==> config.mk <==
export PLATFORM = asap7
export DESIGN_NAME = cell_grid_scanner
export DESIGN_NICKNAME = d
export VERILOG_FILES = /design/src/rtl/video_pkg.sv /design/src/rtl/raster_counter.sv /design/src/rtl/cell_grid_scanner.sv
export SDC_FILE = /design/constraint.sdc
export NUM_CORES = 1
export LEC_CHECK = 0
export BUFFER_PORTS_ARGS = -buffer_cell BUFx2_ASAP7_75t_R
export CORE_MARGIN = 1.2
export CORE_UTILIZATION = 47
export CORNER = BC
export CTS_CLUSTER_DIAMETER = 30
export DETAILED_ROUTE_END_ITERATION = 10
export PLACE_DENSITY = 0.77
export SKIP_LAST_GASP = 1
export SYNTH_ARGS = -nofsm -noshare
export SYNTH_HDL_FRONTEND = slang
export SYNTH_SLANG_ARGS = --single-unit
==> constraint.sdc <==
# times in ps, capacitances in fF
create_clock -name aclk -period 1180 [get_ports aclk]
set_input_delay 118 -clock aclk [delete_from_list [all_inputs] [get_ports aclk]]
set_output_delay 118 -clock aclk [all_outputs]
set_load 1 [all_outputs]
==> src/rtl/video_pkg.sv <==
// Shared pixel/beat constants, FSM encoding and colour type for the video source path.
package video_pkg;

    localparam int unsigned PIX_BITS     = 24;
    localparam int unsigned PIX_PER_BEAT = 8;
    localparam int unsigned BEAT_BITS    = PIX_BITS * PIX_PER_BEAT;

    typedef enum logic {StIdle, StActive} state_t;

    typedef struct packed {
        logic [7:0] r;
        logic [7:0] g;
        logic [7:0] b;
    } rgb_t;

    function automatic int unsigned idx_width(input int unsigned n);
        return (n < 2) ? 1 : $clog2(n);
    endfunction

endpackage

==> src/rtl/raster_counter.sv <==
// Incremental raster position chain; exposes next-state position so the owner can
// register the beat that matches the position being loaded.
module raster_counter
    import video_pkg::*;
#(
    parameter int unsigned WIDTH     = 640,
    parameter int unsigned HEIGHT    = 480,
    parameter int unsigned CELL_W    = 80,
    parameter int unsigned CELL_H    = 60,
    parameter int unsigned GRID_COLS = 8,
    parameter int unsigned GRID_ROWS = 8,
    localparam int unsigned BXW = idx_width(WIDTH / 8),
    localparam int unsigned CW  = idx_width(GRID_COLS),
    localparam int unsigned COW = idx_width(CELL_W),
    localparam int unsigned YW  = idx_width(HEIGHT),
    localparam int unsigned RW  = idx_width(GRID_ROWS),
    localparam int unsigned ROW = idx_width(CELL_H)
) (
    input  logic           aclk,
    input  logic           areset,
    input  logic           advance,
    input  logic           clear,
    output logic [BXW-1:0] nxt_beat_x,
    output logic [CW-1:0]  nxt_col,
    output logic [COW-1:0] nxt_col_off,
    output logic [YW-1:0]  nxt_y,
    output logic [RW-1:0]  nxt_row,
    output logic [ROW-1:0] nxt_row_off,
    output logic           last_in_line,
    output logic           last_in_frame
);

    localparam logic [BXW-1:0] BxLast = BXW'(WIDTH / 8 - 1);
    localparam logic [COW-1:0] CoLast = COW'(CELL_W - 8);
    localparam logic [COW-1:0] CoStep = COW'(8);
    localparam logic [YW-1:0]  YLast  = YW'(HEIGHT - 1);
    localparam logic [ROW-1:0] RoLast = ROW'(CELL_H - 1);

    logic [BXW-1:0] beat_x_q;
    logic [CW-1:0]  col_q;
    logic [COW-1:0] col_off_q;
    logic [YW-1:0]  y_q;
    logic [RW-1:0]  row_q;
    logic [ROW-1:0] row_off_q;

    assign last_in_line  = (beat_x_q == BxLast);
    assign last_in_frame = last_in_line && (y_q == YLast);

    always_comb begin
        nxt_beat_x  = beat_x_q;
        nxt_col     = col_q;
        nxt_col_off = col_off_q;
        nxt_y       = y_q;
        nxt_row     = row_q;
        nxt_row_off = row_off_q;
        if (clear) begin
            nxt_beat_x  = '0;
            nxt_col     = '0;
            nxt_col_off = '0;
            nxt_y       = '0;
            nxt_row     = '0;
            nxt_row_off = '0;
        end else if (advance) begin
            if (last_in_line) begin
                nxt_beat_x  = '0;
                nxt_col     = '0;
                nxt_col_off = '0;
                if (last_in_frame) begin
                    nxt_y       = '0;
                    nxt_row     = '0;
                    nxt_row_off = '0;
                end else begin
                    nxt_y = y_q + YW'(1);
                    if (row_off_q == RoLast) begin
                        nxt_row_off = '0;
                        nxt_row     = row_q + RW'(1);
                    end else begin
                        nxt_row_off = row_off_q + ROW'(1);
                    end
                end
            end else begin
                nxt_beat_x = beat_x_q + BXW'(1);
                if (col_off_q == CoLast) begin
                    nxt_col_off = '0;
                    nxt_col     = col_q + CW'(1);
                end else begin
                    nxt_col_off = col_off_q + CoStep;
                end
            end
        end
    end

    always_ff @(posedge aclk or posedge areset) begin
        if (areset) begin
            beat_x_q  <= '0;
            col_q     <= '0;
            col_off_q <= '0;
            y_q       <= '0;
            row_q     <= '0;
            row_off_q <= '0;
        end else begin
            beat_x_q  <= nxt_beat_x;
            col_q     <= nxt_col;
            col_off_q <= nxt_col_off;
            y_q       <= nxt_y;
            row_q     <= nxt_row;
            row_off_q <= nxt_row_off;
        end
    end

endmodule

==> src/rtl/cell_grid_scanner.sv <==
// Raster source rendering a cell bitmap as FG/BG cells with grid lines, 8 pixels per beat,
// with per-frame snapshots of bitmap and colours and ready/valid back-pressure.
module cell_grid_scanner
    import video_pkg::*;
#(
    parameter int unsigned WIDTH     = 640,
    parameter int unsigned HEIGHT    = 480,
    parameter int unsigned CELL_W    = 80,
    parameter int unsigned CELL_H    = 60,
    parameter int unsigned GRID_COLS = 8,
    parameter int unsigned GRID_ROWS = 8
) (
    input  logic                           aclk,
    input  logic                           areset,
    input  logic                           enable,
    input  logic [GRID_ROWS*GRID_COLS-1:0] cell_bits,
    input  logic [PIX_BITS-1:0]            fg_colour,
    input  logic [PIX_BITS-1:0]            bg_colour,
    input  logic [PIX_BITS-1:0]            grid_colour,
    output logic [BEAT_BITS-1:0]           rgb_out,
    output logic                           valid,
    input  logic                           ready,
    output logic                           sof,
    output logic                           eol,
    output logic                           frame_done
);

    localparam int unsigned BXW = idx_width(WIDTH / 8);
    localparam int unsigned CW  = idx_width(GRID_COLS);
    localparam int unsigned COW = idx_width(CELL_W);
    localparam int unsigned YW  = idx_width(HEIGHT);
    localparam int unsigned RW  = idx_width(GRID_ROWS);
    localparam int unsigned ROW = idx_width(CELL_H);
    localparam logic [BXW-1:0] BxLast = BXW'(WIDTH / 8 - 1);

    state_t state_q;
    logic [GRID_ROWS-1:0][GRID_COLS-1:0] bits_q, bits_d;
    rgb_t fg_q, bg_q, grid_q, fg_d, bg_d, grid_d;

    logic [BXW-1:0] nxt_beat_x;
    logic [CW-1:0]  nxt_col;
    logic [COW-1:0] nxt_col_off;
    logic [YW-1:0]  nxt_y;
    logic [RW-1:0]  nxt_row;
    logic [ROW-1:0] nxt_row_off;
    logic           last_in_line, last_in_frame;

    logic accept, frame_end, load, advance;
    logic sof_d, eol_d, cell_on;
    logic [BEAT_BITS-1:0] beat_d;

    assign accept    = (state_q == StActive) && ready;
    assign frame_end = accept && last_in_line && last_in_frame;
    // A load starts a frame: from idle, or back-to-back after the final beat.
    assign load      = enable && ((state_q == StIdle) || frame_end);
    assign advance   = accept && !load;

    raster_counter #(
        .WIDTH     (WIDTH),
        .HEIGHT    (HEIGHT),
        .CELL_W    (CELL_W),
        .CELL_H    (CELL_H),
        .GRID_COLS (GRID_COLS),
        .GRID_ROWS (GRID_ROWS)
    ) u_raster_counter (
        .aclk          (aclk),
        .areset        (areset),
        .advance       (advance),
        .clear         (load),
        .nxt_beat_x    (nxt_beat_x),
        .nxt_col       (nxt_col),
        .nxt_col_off   (nxt_col_off),
        .nxt_y         (nxt_y),
        .nxt_row       (nxt_row),
        .nxt_row_off   (nxt_row_off),
        .last_in_line  (last_in_line),
        .last_in_frame (last_in_frame)
    );

    assign bits_d = load ? cell_bits   : bits_q;
    assign fg_d   = load ? fg_colour   : fg_q;
    assign bg_d   = load ? bg_colour   : bg_q;
    assign grid_d = load ? grid_colour : grid_q;

    assign cell_on = bits_d[nxt_row][nxt_col];
    assign sof_d   = (nxt_y == '0) && (nxt_beat_x == '0);
    assign eol_d   = (nxt_beat_x == BxLast);

    always_comb begin
        beat_d = '0;
        for (int unsigned i = 0; i < PIX_PER_BEAT; i++) begin
            rgb_t pix;
            pix = grid_d;
            if (nxt_row_off != '0 && !(i == 0 && nxt_col_off == '0)) begin
                pix = cell_on ? fg_d : bg_d;
            end
            beat_d[i*PIX_BITS +: PIX_BITS] = pix;
        end
    end

    always_ff @(posedge aclk or posedge areset) begin
        if (areset) begin
            bits_q <= '0;
            fg_q   <= '0;
            bg_q   <= '0;
            grid_q <= '0;
        end else begin
            bits_q <= bits_d;
            fg_q   <= fg_d;
            bg_q   <= bg_d;
            grid_q <= grid_d;
        end
    end

    always_ff @(posedge aclk or posedge areset) begin
        if (areset) begin
            state_q    <= StIdle;
            valid      <= 1'b0;
            sof        <= 1'b0;
            eol        <= 1'b0;
            rgb_out    <= '0;
            frame_done <= 1'b0;
        end else begin
            frame_done <= frame_end;
            case (state_q)
                StIdle: begin
                    if (enable) begin
                        state_q <= StActive;
                        valid   <= 1'b1;
                        sof     <= sof_d;
                        eol     <= eol_d;
                        rgb_out <= beat_d;
                    end
                end
                StActive: begin
                    if (accept) begin
                        if (frame_end && !enable) begin
                            state_q <= StIdle;
                            valid   <= 1'b0;
                            sof     <= 1'b0;
                            eol     <= 1'b0;
                        end else begin
                            sof     <= sof_d;
                            eol     <= eol_d;
                            rgb_out <= beat_d;
                        end
                    end
                end
                default: state_q <= StIdle;
            endcase
        end
    end

endmodule

==> results of run 1 <==
worst register-to-register path, delay by kind of cell (launching register included):
family | cells | stage delay [ps]
AND/OR/NAND/NOR | 7 | 333
AO/OA/AOI/OAI | 6 | 210
buffers and inverters | 1 | 132
flip-flops | 1 | 57
power by group through the flow:
stage / logic [mW] / registers (mW) / clock network, mW
detailed placement: 0.135 / 0.307 / 0
finish: 0.135 / 0.302 / 0.246
global placement: 0.133 / 0.307 / 0
CTS: 0.135 / 0.301 / 0.249
global route: 0.141 / 0.303 / 0.258
floorplan: 0.113 / 0.312 / 0
cells by family (layout without fill, tap and decap cells):
group,after synthesis,after routing,synth area share
DFF,224,224,0.481
other,1,224,0.000248
AOI/OAI and AO/OA,334,334,0.221
and+or+nand+nor,344,344,0.177
buffers and inverters,297,465,0.110
xor gates and xnor gates,12,12,0.0109
flip-flops by register name, indices dropped and copies added (netlist names), 3 cells and up:
register,count
bg_q,24
bits_q,64
fg_q,24
grid_q,24
rgb_out,48
u_raster_counter.beat_x_q,7
u_raster_counter.col_off_q,7
u_raster_counter.col_q,3
u_raster_counter.row_off_q,6
u_raster_counter.row_q,3
u_raster_counter.y_q,9
cell usage in the layout (no fill, tap or decap), types with 2 or more instances in the layout:
cell                       n
AND2x2_ASAP7_75t_R        19
AND3x1_ASAP7_75t_R        35
AND4x1_ASAP7_75t_R         4
AND5x1_ASAP7_75t_R         2
AO21x1_ASAP7_75t_R        88
AO221x1_ASAP7_75t_R        7
AO31x2_ASAP7_75t_R         5
AO32x1_ASAP7_75t_R         2
AOI211x1_ASAP7_75t_R       6
AOI22x1_ASAP7_75t_R       26
BUFx2_ASAP7_75t_R        343
BUFx3_ASAP7_75t_R          3
BUFx4_ASAP7_75t_R          3
BUFx6f_ASAP7_75t_R         2
BUFx8_ASAP7_75t_R         30
DFFASRHQNx1_ASAP7_75t_R  224
INVx1_ASAP7_75t_R         77
INVx2_ASAP7_75t_R          2
INVx3_ASAP7_75t_R          2
NAND2x1_ASAP7_75t_R       59
NAND2x2_ASAP7_75t_R        2
NOR2x1_ASAP7_75t_R       118
NOR3x1_ASAP7_75t_R         5
OA211x2_ASAP7_75t_R       42
OA21x2_ASAP7_75t_R        77
OA222x2_ASAP7_75t_R       24
OA31x2_ASAP7_75t_R         3
OAI21x1_ASAP7_75t_R       49
OR2x2_ASAP7_75t_R         15
OR3x1_ASAP7_75t_R         58
OR4x1_ASAP7_75t_R         16
OR5x1_ASAP7_75t_R          7
TIEHIx1_ASAP7_75t_R      224
XNOR2x2_ASAP7_75t_R        3
XOR2x2_ASAP7_75t_R         9
per-stage QoR:
step,power (mW),hold slack [ps],instances
final,0.683,37.5,1745
after detailed placement,0.441,37.5,1701
after global placement,0.440,37.2,1700
after global routing,0.702,38.2,1745
after CTS,0.685,37.8,1745
after floorplan,0.424,36.3,1435
metal layers:
layer / wire length, um / vias to the layer above / global-route usage
M1: - / 4555 / -
M2: 1540 / 7220 / 0.244
M3: 1920 / 961 / 0.190
M4: 507 / 156 / 0.0293
M5: 140 / 0 / 0.0234
M6: 0 / 0 / 0
M7: 0 / - / 0
worst max-delay path by stage:
stage,from,to,slack (ps),depth (start not counted)
final,u_raster_counter.beat_x_q[1],rgb_out[8],442,14
after floorplan,areset,bg_q[0],637,1
after detailed placement,ready,rgb_out[8],451,15
after global routing,u_raster_counter.beat_x_q[1],rgb_out[8],428,14
after global placement,ready,rgb_out[6],466,15
after CTS,u_raster_counter.beat_x_q[1],rgb_out[8],496,14
final cells by class:
type	instances	area share
flip-flops and latches	224	0.410
multi-input cells	690	0.349
repair buffers	341	0.122
tie cells	224	0.0474
clock buffers	43	0.0329
well taps	142	0.0200
inverters	80	0.0172
clock inverters	1	0.000352
==> results.cfg, run 1 <==
[clock_network]
cts_bufs_inserted = 26
clock_tree.root_cell = BUFx4_ASAP7_75t_R
clock_tree.htree_level_count = 1
cts_tree = built
cts_resized = 0
cts.reportedPaths.clkPinSlew_ps = 13
clock_sink_total = 224
hold_buffers = 0
insertion_delay_ps = 74
post_cts_setup_repair_bufs = 0
clk_path_buf_depth = 3

[floorplan]
placement_rows = 71
die_width_um = 21.8
die_height_um = 21.8
num_io_pins = 336
initial_utilization = 0.476
core_footprint_um2 = 371
die_area_um2 = 474

[logic_synthesis]
syn-instance-count = 1212
synth_flop_cell = DFFASRHQNx1_ASAP7_75t_R
yosysTopAreaCellShare = 0.481
avg_synthesized_cell_area_um2 = 0.146
synth.most_common_cell = DFFASRHQNx1_ASAP7_75t_R
post_synth_instance_area_um2 = 177
library_cell_with_the_largest_summed_area_after_synthesis = DFFASRHQNx1_ASAP7_75t_R
ys_warn_count = 1
netlist-cell-type-count = 39
synth.ff_latch_count = 224
async_reset_ff_frac = 1.00
netlist_top_cells_area = DFFASRHQNx1_ASAP7_75t_R (48%), BUFx2_ASAP7_75t_R (8.6%), NOR2x1_ASAP7_75t_R (5.8%)
synthTopCellsByCount = DFFASRHQNx1_ASAP7_75t_R (224), BUFx2_ASAP7_75t_R (208), NOR2x1_ASAP7_75t_R (118)
yosysSeqAreaShare = 0.481

[hold_path]
worst_hold_startpoint = bits_q[11]
whs_endpoint = bits_q[11]
timing.hold.worst.class = flip-flop to flip-flop
worst_hold_path.num_cells = 1

[setup_path]
critical_path_top_delay_cell = AOI22x1_ASAP7_75t_R
crit_family = simple AND/OR/NAND/NOR gates
worstPathBufferInverterCount = 1
top_fanout_value_on_the_critical_path = 126
endpoint_kind = flip-flop
crit-reg2reg-launch = u_raster_counter.beat_x_q[1]
worstPathCellList = OR4x1 > NOR3x1 > AO31x2 > AND2x6 > BUFx6f > NAND2x1 > OA211x2 > OR4x1 > AND5x1 > AOI221x1 > AOI22x1 > NOR2x2 > OA21x2 > OA222x2
worst_ep_arrival_time_ps = 804
timing.critical_path.required_ps = 1246
worst_r2r_end = rgb_out[8]
ff2ff_path_depth = 14
critical_path.startpoint_type = flip-flop
path_class = flip-flop to flip-flop
critical-path-top-cell-by-count = OR4x1_ASAP7_75t_R
rrSetupSlack_ps = 442
critical-path-max-stage-delay_ps = 68

[sta]
timing_hold_violations_final = 0
tightest_slew_ps = 283
drv_slew = 0
finalWorstSetupSlack_ps = 442
worst_slew_margin_rel = 0.115
setup_viol = 0
timing.final.crit_period_ps = 738
clock_skew_ps = 7.28
fin_crit_sh = 0.626
timing.setup.tns_ps = 0
fmaxAchievable_ghz = 1.35
rsz0062_at_grt = no

[global_route]
grt_overflow = 0
grt_max_degree = 130
number_of_global_route_vias_before_repair = 11500
grt_pass1_wl_um = 6240
grtUsageTotal = 0.0989

[layout]
area_occupied_by_multi_input_gates_um2 = 72.3
area_growth_syn_to_layout_pct = 17.2
antenna-diode-count = 0
post_route_cell_area_um2 = 207
fill_cells = 1860
final_core_util = 0.558
layout-drive-gt1-share = 0.369
nets = 1727
layout.area.seq_um2 = 84.9

[placed_design]
dp_slack_ps = 451
hpwl_um = 3040
placement.cell_area_um2 = 200
port-buffer-count = 335
globalplace.congestion = 0.569

[drt]
firstDrtPassIters = 4
vias = 12900
totalWireLength_um = 4110
drc = 0
detail_route.vias_per_cell = 7.39
ant_nets = 0
drt_first_iter_violations = 396
post_drt_wl_per_cell_um = 2.35

[pwr]
power_density_nw_per_um2 = 3300
seqPwrFrac = 0.442
power.ir.vdd_worst_v = 0.00125
comb_power_share = 0.198
cell_internal_pwr_uw = 486
switching_share = 0.288
p_leak_nw = 128
share_clk_of_total_power = 0.361
total_switching_power_uw = 197

[run]
max_cap_violations = 0

[status]
run_status = complete, no violations
Power figures use the tool's default switching activity.
==> run 2, diff against run 1 <==
ABC_AREA = 1   (was unset)
PLACE_DENSITY = 0.78   (was 0.77)
clock period = 614 ps   (was 1180 ps; I/O delays follow)
==> results.cfg, run 2 <==
[clock_network]
clock_tree.htree_level_count = 1
hold_buffers = 0
insertion_delay_ps = 64
clk_path_buf_depth = 3
cts_resized = 0
post_cts_setup_repair_bufs = 0
clock_tree.root_cell = BUFx8_ASAP7_75t_R
cts_tree = built
cts_bufs_inserted = 14
clock_sink_total = 224
cts.reportedPaths.clkPinSlew_ps = 17

[layout]
largest_register_ffs = 64
layout-drive-gt1-share = 0.249
antenna-diode-count = 0
nets = 2250
mostFrequentLayoutCell = BUFx2_ASAP7_75t_R
post_route_cell_area_um2 = 254
biggestRegsByFlops = bits_q x64, rgb_out x48
largest-register = bits_q
area_growth_syn_to_layout_pct = 10.8
layout.cells.most_common_list = BUFx2_ASAP7_75t_R (336), INVx1_ASAP7_75t_R (265), DFFASRHQNx1_ASAP7_75t_R (224), TIEHIx1_ASAP7_75t_R (224), OAI21x1_ASAP7_75t_R (212)

[setup_path]
worst_ep_arrival_time_ps = 568
critical_path.startpoint_type = flip-flop
critPathLaunch = u_raster_counter.beat_x_q[2]
crit-reg2reg-launch = u_raster_counter.beat_x_q[2]
top_fanout_value_on_the_critical_path = 20
endpoint_kind = flip-flop
path_class = flip-flop to flip-flop
timing.critical_path.required_ps = 668

[drt]
post_drt_wl_per_cell_um = 2.22
vias = 15900
totalWireLength_um = 5060
dr_wl_m3_um = 2460
ant_nets = 0
drt_first_iter_violations = 304
m4WireLength_um = 596
firstDrtPassIters = 4
wirelength_m2_um = 1830
detail_route.vias_per_cell = 6.97
drc = 0

[logic_synthesis]
synth-compound-area-share = 0.239
avg_synthesized_cell_area_um2 = 0.129
library_cell_with_the_largest_summed_area_after_synthesis = DFFASRHQNx1_ASAP7_75t_R
post_synthesis_simple_gate_area_fraction = 0.237
synthAdderAreaFrac = 0
synth_flop_cell = DFFASRHQNx1_ASAP7_75t_R
dominant_combinational_cell_family_by_area_after_synthesis = compound AO/OA/AOI/OAI gates
post_synth_instance_area_um2 = 230
netlist-cell-type-count = 39
async_reset_ff_frac = 1.00
yosysTopAreaCellShare = 0.370
ys_warn_count = 1
post_synth_xor_area_fraction = 0.00279
synth.ff_latch_count = 224
netlist_top_cells_area = DFFASRHQNx1_ASAP7_75t_R (37%), OAI21x1_ASAP7_75t_R (11%), NAND2x1_ASAP7_75t_R (7.9%)
syn-instance-count = 1785
synthTopCellsByCount = INVx1_ASAP7_75t_R (267), BUFx2_ASAP7_75t_R (228), DFFASRHQNx1_ASAP7_75t_R (224)
yosysSeqAreaShare = 0.370
synth.most_common_cell = INVx1_ASAP7_75t_R

[global_route]
grt_overflow = 0
grtUsageTotal = 0.0995
grt_pass1_wl_um = 7820
grt_max_degree = 87
number_of_global_route_vias_before_repair = 14700

[floorplan]
placement_rows = 81
die_area_um2 = 600
die_height_um = 24.5
core_footprint_um2 = 482
die_width_um = 24.5
initial_utilization = 0.476
num_io_pins = 336

[placed_design]
port-buffer-count = 335
placement.cell_area_um2 = 249
globalplace.congestion = 0.562
hpwl_um = 3780

[pwr]
power_density_nw_per_um2 = 9610
p_leak_nw = 124
power.ir.vdd_worst_v = 0.00612

[sta]
clock_skew_ps = 6.68
worst_slew_margin_rel = 0.0114
timing.setup.tns_ps = 0
drv_slew = 0
tightest_slew_ps = 316
fmaxAchievable_ghz = 1.95
timing_hold_violations_final = 0
setup_viol = 0
timing.final.crit_period_ps = 514
rsz0062_at_grt = no
fin_crit_sh = 0.837

[hold_path]
timing.hold.worst.class = input port to flip-flop
worst_hold_startpoint = cell_bits[21]

[status]
run_status = complete, no violations

[run]
max_cap_violations = 0
==> run 2: layout make-up <==
class                           instances  area, um^2
Clock buffer                           20        5.10
Clock inverter                          3       0.262
Fill cell                            2358         227
Inverter                              278        12.5
Multi-Input combinational cell       1010         110
Sequential cell                       224        84.9
Tap cell                              162        4.72
Tie cell                              224        9.80
Timing Repair Buffer                  358        27.0
==> run 2: path summary, 6_finish.rpt <==
path | endpoint | slack [ps] | cells past startpoint
max | rgb_out[17] | 100 | 18
min | bits_q[21] | 11 | 3
max reg2reg | rgb_out[17] | 100 | 18
min reg2reg | sof | 40 | 1
max in group asynchronous | bits_q[57] | 470 | 3
min in group asynchronous | fg_q[4] | 27 | 2
==> run 2: where the power goes <==
part / switching, mW / internal (mW) / total (mW)
clock network: 0.200 / 0.232 / 0.432
registers: 0.0642 / 0.665 / 0.729
logic: 0.742 / 0.541 / 1.28
total: 1.01 / 1.44 / 2.44
==> run 2: cell families after synthesis <==
kind of cell,Yosys count
AO/OA/AOI/OAI,507
AND/OR/NAND/NOR,499
other,1
flip-flops,224
XOR/XNOR,4
buffers and inverters,550
==> run 2: per-stage QoR <==
step | util | total power, mW | worst slack (ps) | hold slack, ps | cells
floorplan | - | 1.85 | 128 | 37.9 | 2008
global placement | 0.516 | 2.01 | 98.9 | 40.1 | 2255
detailed placement | 0.517 | 2.03 | 102 | 39.4 | 2256
CTS | 0.528 | 2.46 | 107 | 10.5 | 2279
global route | 0.528 | 2.53 | 83.0 | 11.8 | 2279
finish | 0.528 | 2.44 | 99.9 | 11.1 | 2279
==> run 2: metal layers <==
layer  global-route usage  up-vias  share of wire
M7                      0        -              0
M6                      0        0              0
M5                 0.0191        0          0.035
M4                 0.0259      172           0.12
M3                  0.204     1042           0.49
M2                  0.236     8782           0.36
M1                      -     5881              -
==> run 2: critical path, stage by stage, from the launching register on <==
cell	delay, ps
DFFASRHQNx1_ASAP7_75t_R	55
NOR2x2_ASAP7_75t_R	18
AND2x4_ASAP7_75t_R	19
NAND2x2_ASAP7_75t_R	12
NOR3x1_ASAP7_75t_R	18
AOI21x1_ASAP7_75t_R	56
NAND2x1_ASAP7_75t_R	14
AOI21x1_ASAP7_75t_R	59
BUFx3_ASAP7_75t_R	47
OAI21x1_ASAP7_75t_R	15
NOR2x1_ASAP7_75t_R	11
OAI21x1_ASAP7_75t_R	9
AOI21x1_ASAP7_75t_R	13
OAI21x1_ASAP7_75t_R	10
AOI21x1_ASAP7_75t_R	37
BUFx3_ASAP7_75t_R	39
OAI21x1_ASAP7_75t_R	18
AOI21x1_ASAP7_75t_R	12
OAI21x1_ASAP7_75t_R	10
==> run 3, diff against run 2 <==
PLACE_DENSITY = 0.76   (was 0.78)
clock period = 490 ps   (was 614 ps; I/O delays follow)
==> results.cfg, run 3 (synthesized netlist as in run 2, its figures left out) <==
[status]
run_status = complete, no violations

[clock_network]
cts.reportedPaths.clkPinSlew_ps = 15
cts_bufs_inserted = 14
cts_tree = built
insertion_delay_ps = 65
post_cts_setup_repair_bufs = 0
clock_sink_total = 224
clk_path_buf_depth = 3
cts_resized = 0
clock_tree.htree_level_count = 1
clock_tree.root_cell = BUFx8_ASAP7_75t_R

[drt]
wirelength_m2_um = 1870
vias = 16200
detail_route.vias_per_cell = 7.02
dr_wl_m3_um = 2480
totalWireLength_um = 5190
drc = 0
ant_nets = 0
post_drt_wl_per_cell_um = 2.25
m4WireLength_um = 643
drt_first_iter_violations = 331
firstDrtPassIters = 4

[sta]
timing.setup.tns_ps = 0
timing.final.crit_period_ps = 475
clock_skew_ps = 7.17
tightest_slew_ps = 275
finalWorstSetupSlack_ps = 15.3
rsz0062_at_grt = no
worst_slew_margin_rel = 0.140
setup_viol = 0
timing_hold_violations_final = 0
fmaxAchievable_ghz = 2.11
drv_slew = 0
fin_crit_sh = 0.969

[placed_design]
hpwl_um = 3810
dp_slack_ps = 41.1
placement.cell_area_um2 = 250
globalplace.congestion = 0.557
placed_cells_incl_taps = 2271
port-buffer-count = 335

[setup_path]
top_fanout_value_on_the_critical_path = 24
critical_path_top_delay_cell = DFFASRHQNx1_ASAP7_75t_R
critical-path-max-stage-delay_ps = 56
worst_ep_arrival_time_ps = 522
critPathLaunch = u_raster_counter.beat_x_q[0]
ff2ff_path_depth = 18
worstPathCellList = NOR2x2 > NAND2x2 > NOR2x2 > NAND2x2 > OAI21x1 > BUFx3 > NAND3x1 > NAND2x1 > AOI21x1 > NAND2x1 > AOI21x1 > OAI21x1 > AOI21x1 > OAI21x1 > BUFx6f > NAND3x1 > AOI21x1 > OAI21x1
crit-reg2reg-launch = u_raster_counter.beat_x_q[0]
worstPathBufferInverterCount = 2
crit_family = simple AND/OR/NAND/NOR gates
rrSetupSlack_ps = 15
timing.critical_path.required_ps = 537
worst_r2r_end = rgb_out[187]
path_class = flip-flop to flip-flop
critical_path.startpoint_type = flip-flop
endpoint_kind = flip-flop

[run]
max_cap_violations = 0

[layout]
layout-drive-gt1-share = 0.257
layout.cells.most_common_list = BUFx2_ASAP7_75t_R (342), INVx1_ASAP7_75t_R (265), DFFASRHQNx1_ASAP7_75t_R (224), TIEHIx1_ASAP7_75t_R (224), OAI21x1_ASAP7_75t_R (212)
mostFrequentLayoutCell = BUFx2_ASAP7_75t_R
layout.cells.non_filler = 2301
nets = 2271
post_route_cell_area_um2 = 256
antenna-diode-count = 0
largest-register = bits_q
final_core_util = 0.532
area_growth_syn_to_layout_pct = 11.7
largest_register_ffs = 64
biggestRegsByFlops = bits_q x64, rgb_out x48

[floorplan]
num_io_pins = 336
initial_utilization = 0.476
die_width_um = 24.5
die_height_um = 24.5
core_footprint_um2 = 482
die_area_um2 = 600
placement_rows = 81

[hold_path]
worst_hold_startpoint = cell_bits[16]
whs_endpoint = bits_q[16]
timing.hold.worst.class = input port to flip-flop
worst_hold_path.num_cells = 3

[pwr]
power_density_nw_per_um2 = 12000
power.ir.vdd_worst_v = 0.00901
p_leak_nw = 126

[global_route]
grt_overflow = 0
grt_pass1_wl_um = 7980
grt_max_degree = 125
grtUsageTotal = 0.102
number_of_global_route_vias_before_repair = 14900
-- run 3: cell types whose count changed in the layout (fill, tap and decap cells not counted) --
cell                      change
BUFx2_ASAP7_75t_R             +6
BUFx12f_ASAP7_75t_R           -1
BUFx8_ASAP7_75t_R             -1
INVx5_ASAP7_75t_R             -1
INVx3_ASAP7_75t_R             +2
BUFx6f_ASAP7_75t_R            +4
CKINVDCx6p67_ASAP7_75t_R      +1
BUFx3_ASAP7_75t_R            +12
-- run 3: timing repair --
| action | 4_1_cts | 5_1_grt |
|---|---|---|
| hold buffers | 5 | 1 |
| hold endpoints to repair | 5 | 1 |
| setup endpoints to repair | 0 | 0 |
-- run 3: layout make-up --
type / instances / area (um^2)
fill: 2417 / 225
clock buffer: 19 / 4.93
tap: 162 / 4.72
tie: 224 / 9.80
sequential: 224 / 84.9
inverter: 278 / 12.5
clock inverter: 5 / 0.656
multi-input combinational: 1010 / 110
timing repair buffer: 379 / 28.8
-- run 3: per-layer routing --
layer | part of all wire | track usage
M2 | 0.36 | 0.245
M3 | 0.48 | 0.205
M4 | 0.12 | 0.0253
M5 | 0.039 | 0.0246
M6 | 0 | 0
M7 | 0 | 0
-- run 3: worst max path at each step --
| stage | end | slack (ps) | depth (start not counted) |
|---|---|---|---|
| floorplan | bg_q[0] | 16 | 1 |
| global placement | rgb_out[188] | 52 | 19 |
| detailed placement | rgb_out[20] | 41 | 17 |
| CTS | rgb_out[187] | 35 | 18 |
| global route | rgb_out[187] | 6 | 18 |
| finish | rgb_out[187] | 15 | 18 |
-- run 3: worst register-to-register path, stage delays in order (launching register included) --
cell and delay, ps:
DFFASRHQNx1_ASAP7_75t_R 56, NOR2x2_ASAP7_75t_R 18, NAND2x2_ASAP7_75t_R 16, NOR2x2_ASAP7_75t_R 25, NAND2x2_ASAP7_75t_R 31, OAI21x1_ASAP7_75t_R 32
BUFx3_ASAP7_75t_R 49, NAND3x1_ASAP7_75t_R 32, NAND2x1_ASAP7_75t_R 14, AOI21x1_ASAP7_75t_R 12, NAND2x1_ASAP7_75t_R 9, AOI21x1_ASAP7_75t_R 10
OAI21x1_ASAP7_75t_R 12, AOI21x1_ASAP7_75t_R 12, OAI21x1_ASAP7_75t_R 13, BUFx6f_ASAP7_75t_R 22, NAND3x1_ASAP7_75t_R 73, AOI21x1_ASAP7_75t_R 12
OAI21x1_ASAP7_75t_R 11
-- run 3: stage by stage --
step	total power [mW]	hold WS, ps
detailed placement	2.54	40.2
finish	3.07	2.36
global placement	2.52	40.1
CTS	3.08	0.320
floorplan	2.32	37.9
global route	3.18	0.452
-- run 3: where the power goes --
group          total [mW]  switching [mW]  internal, mW
registers           0.914          0.0801         0.833
clock network       0.545           0.260         0.285
logic                1.61           0.934         0.674
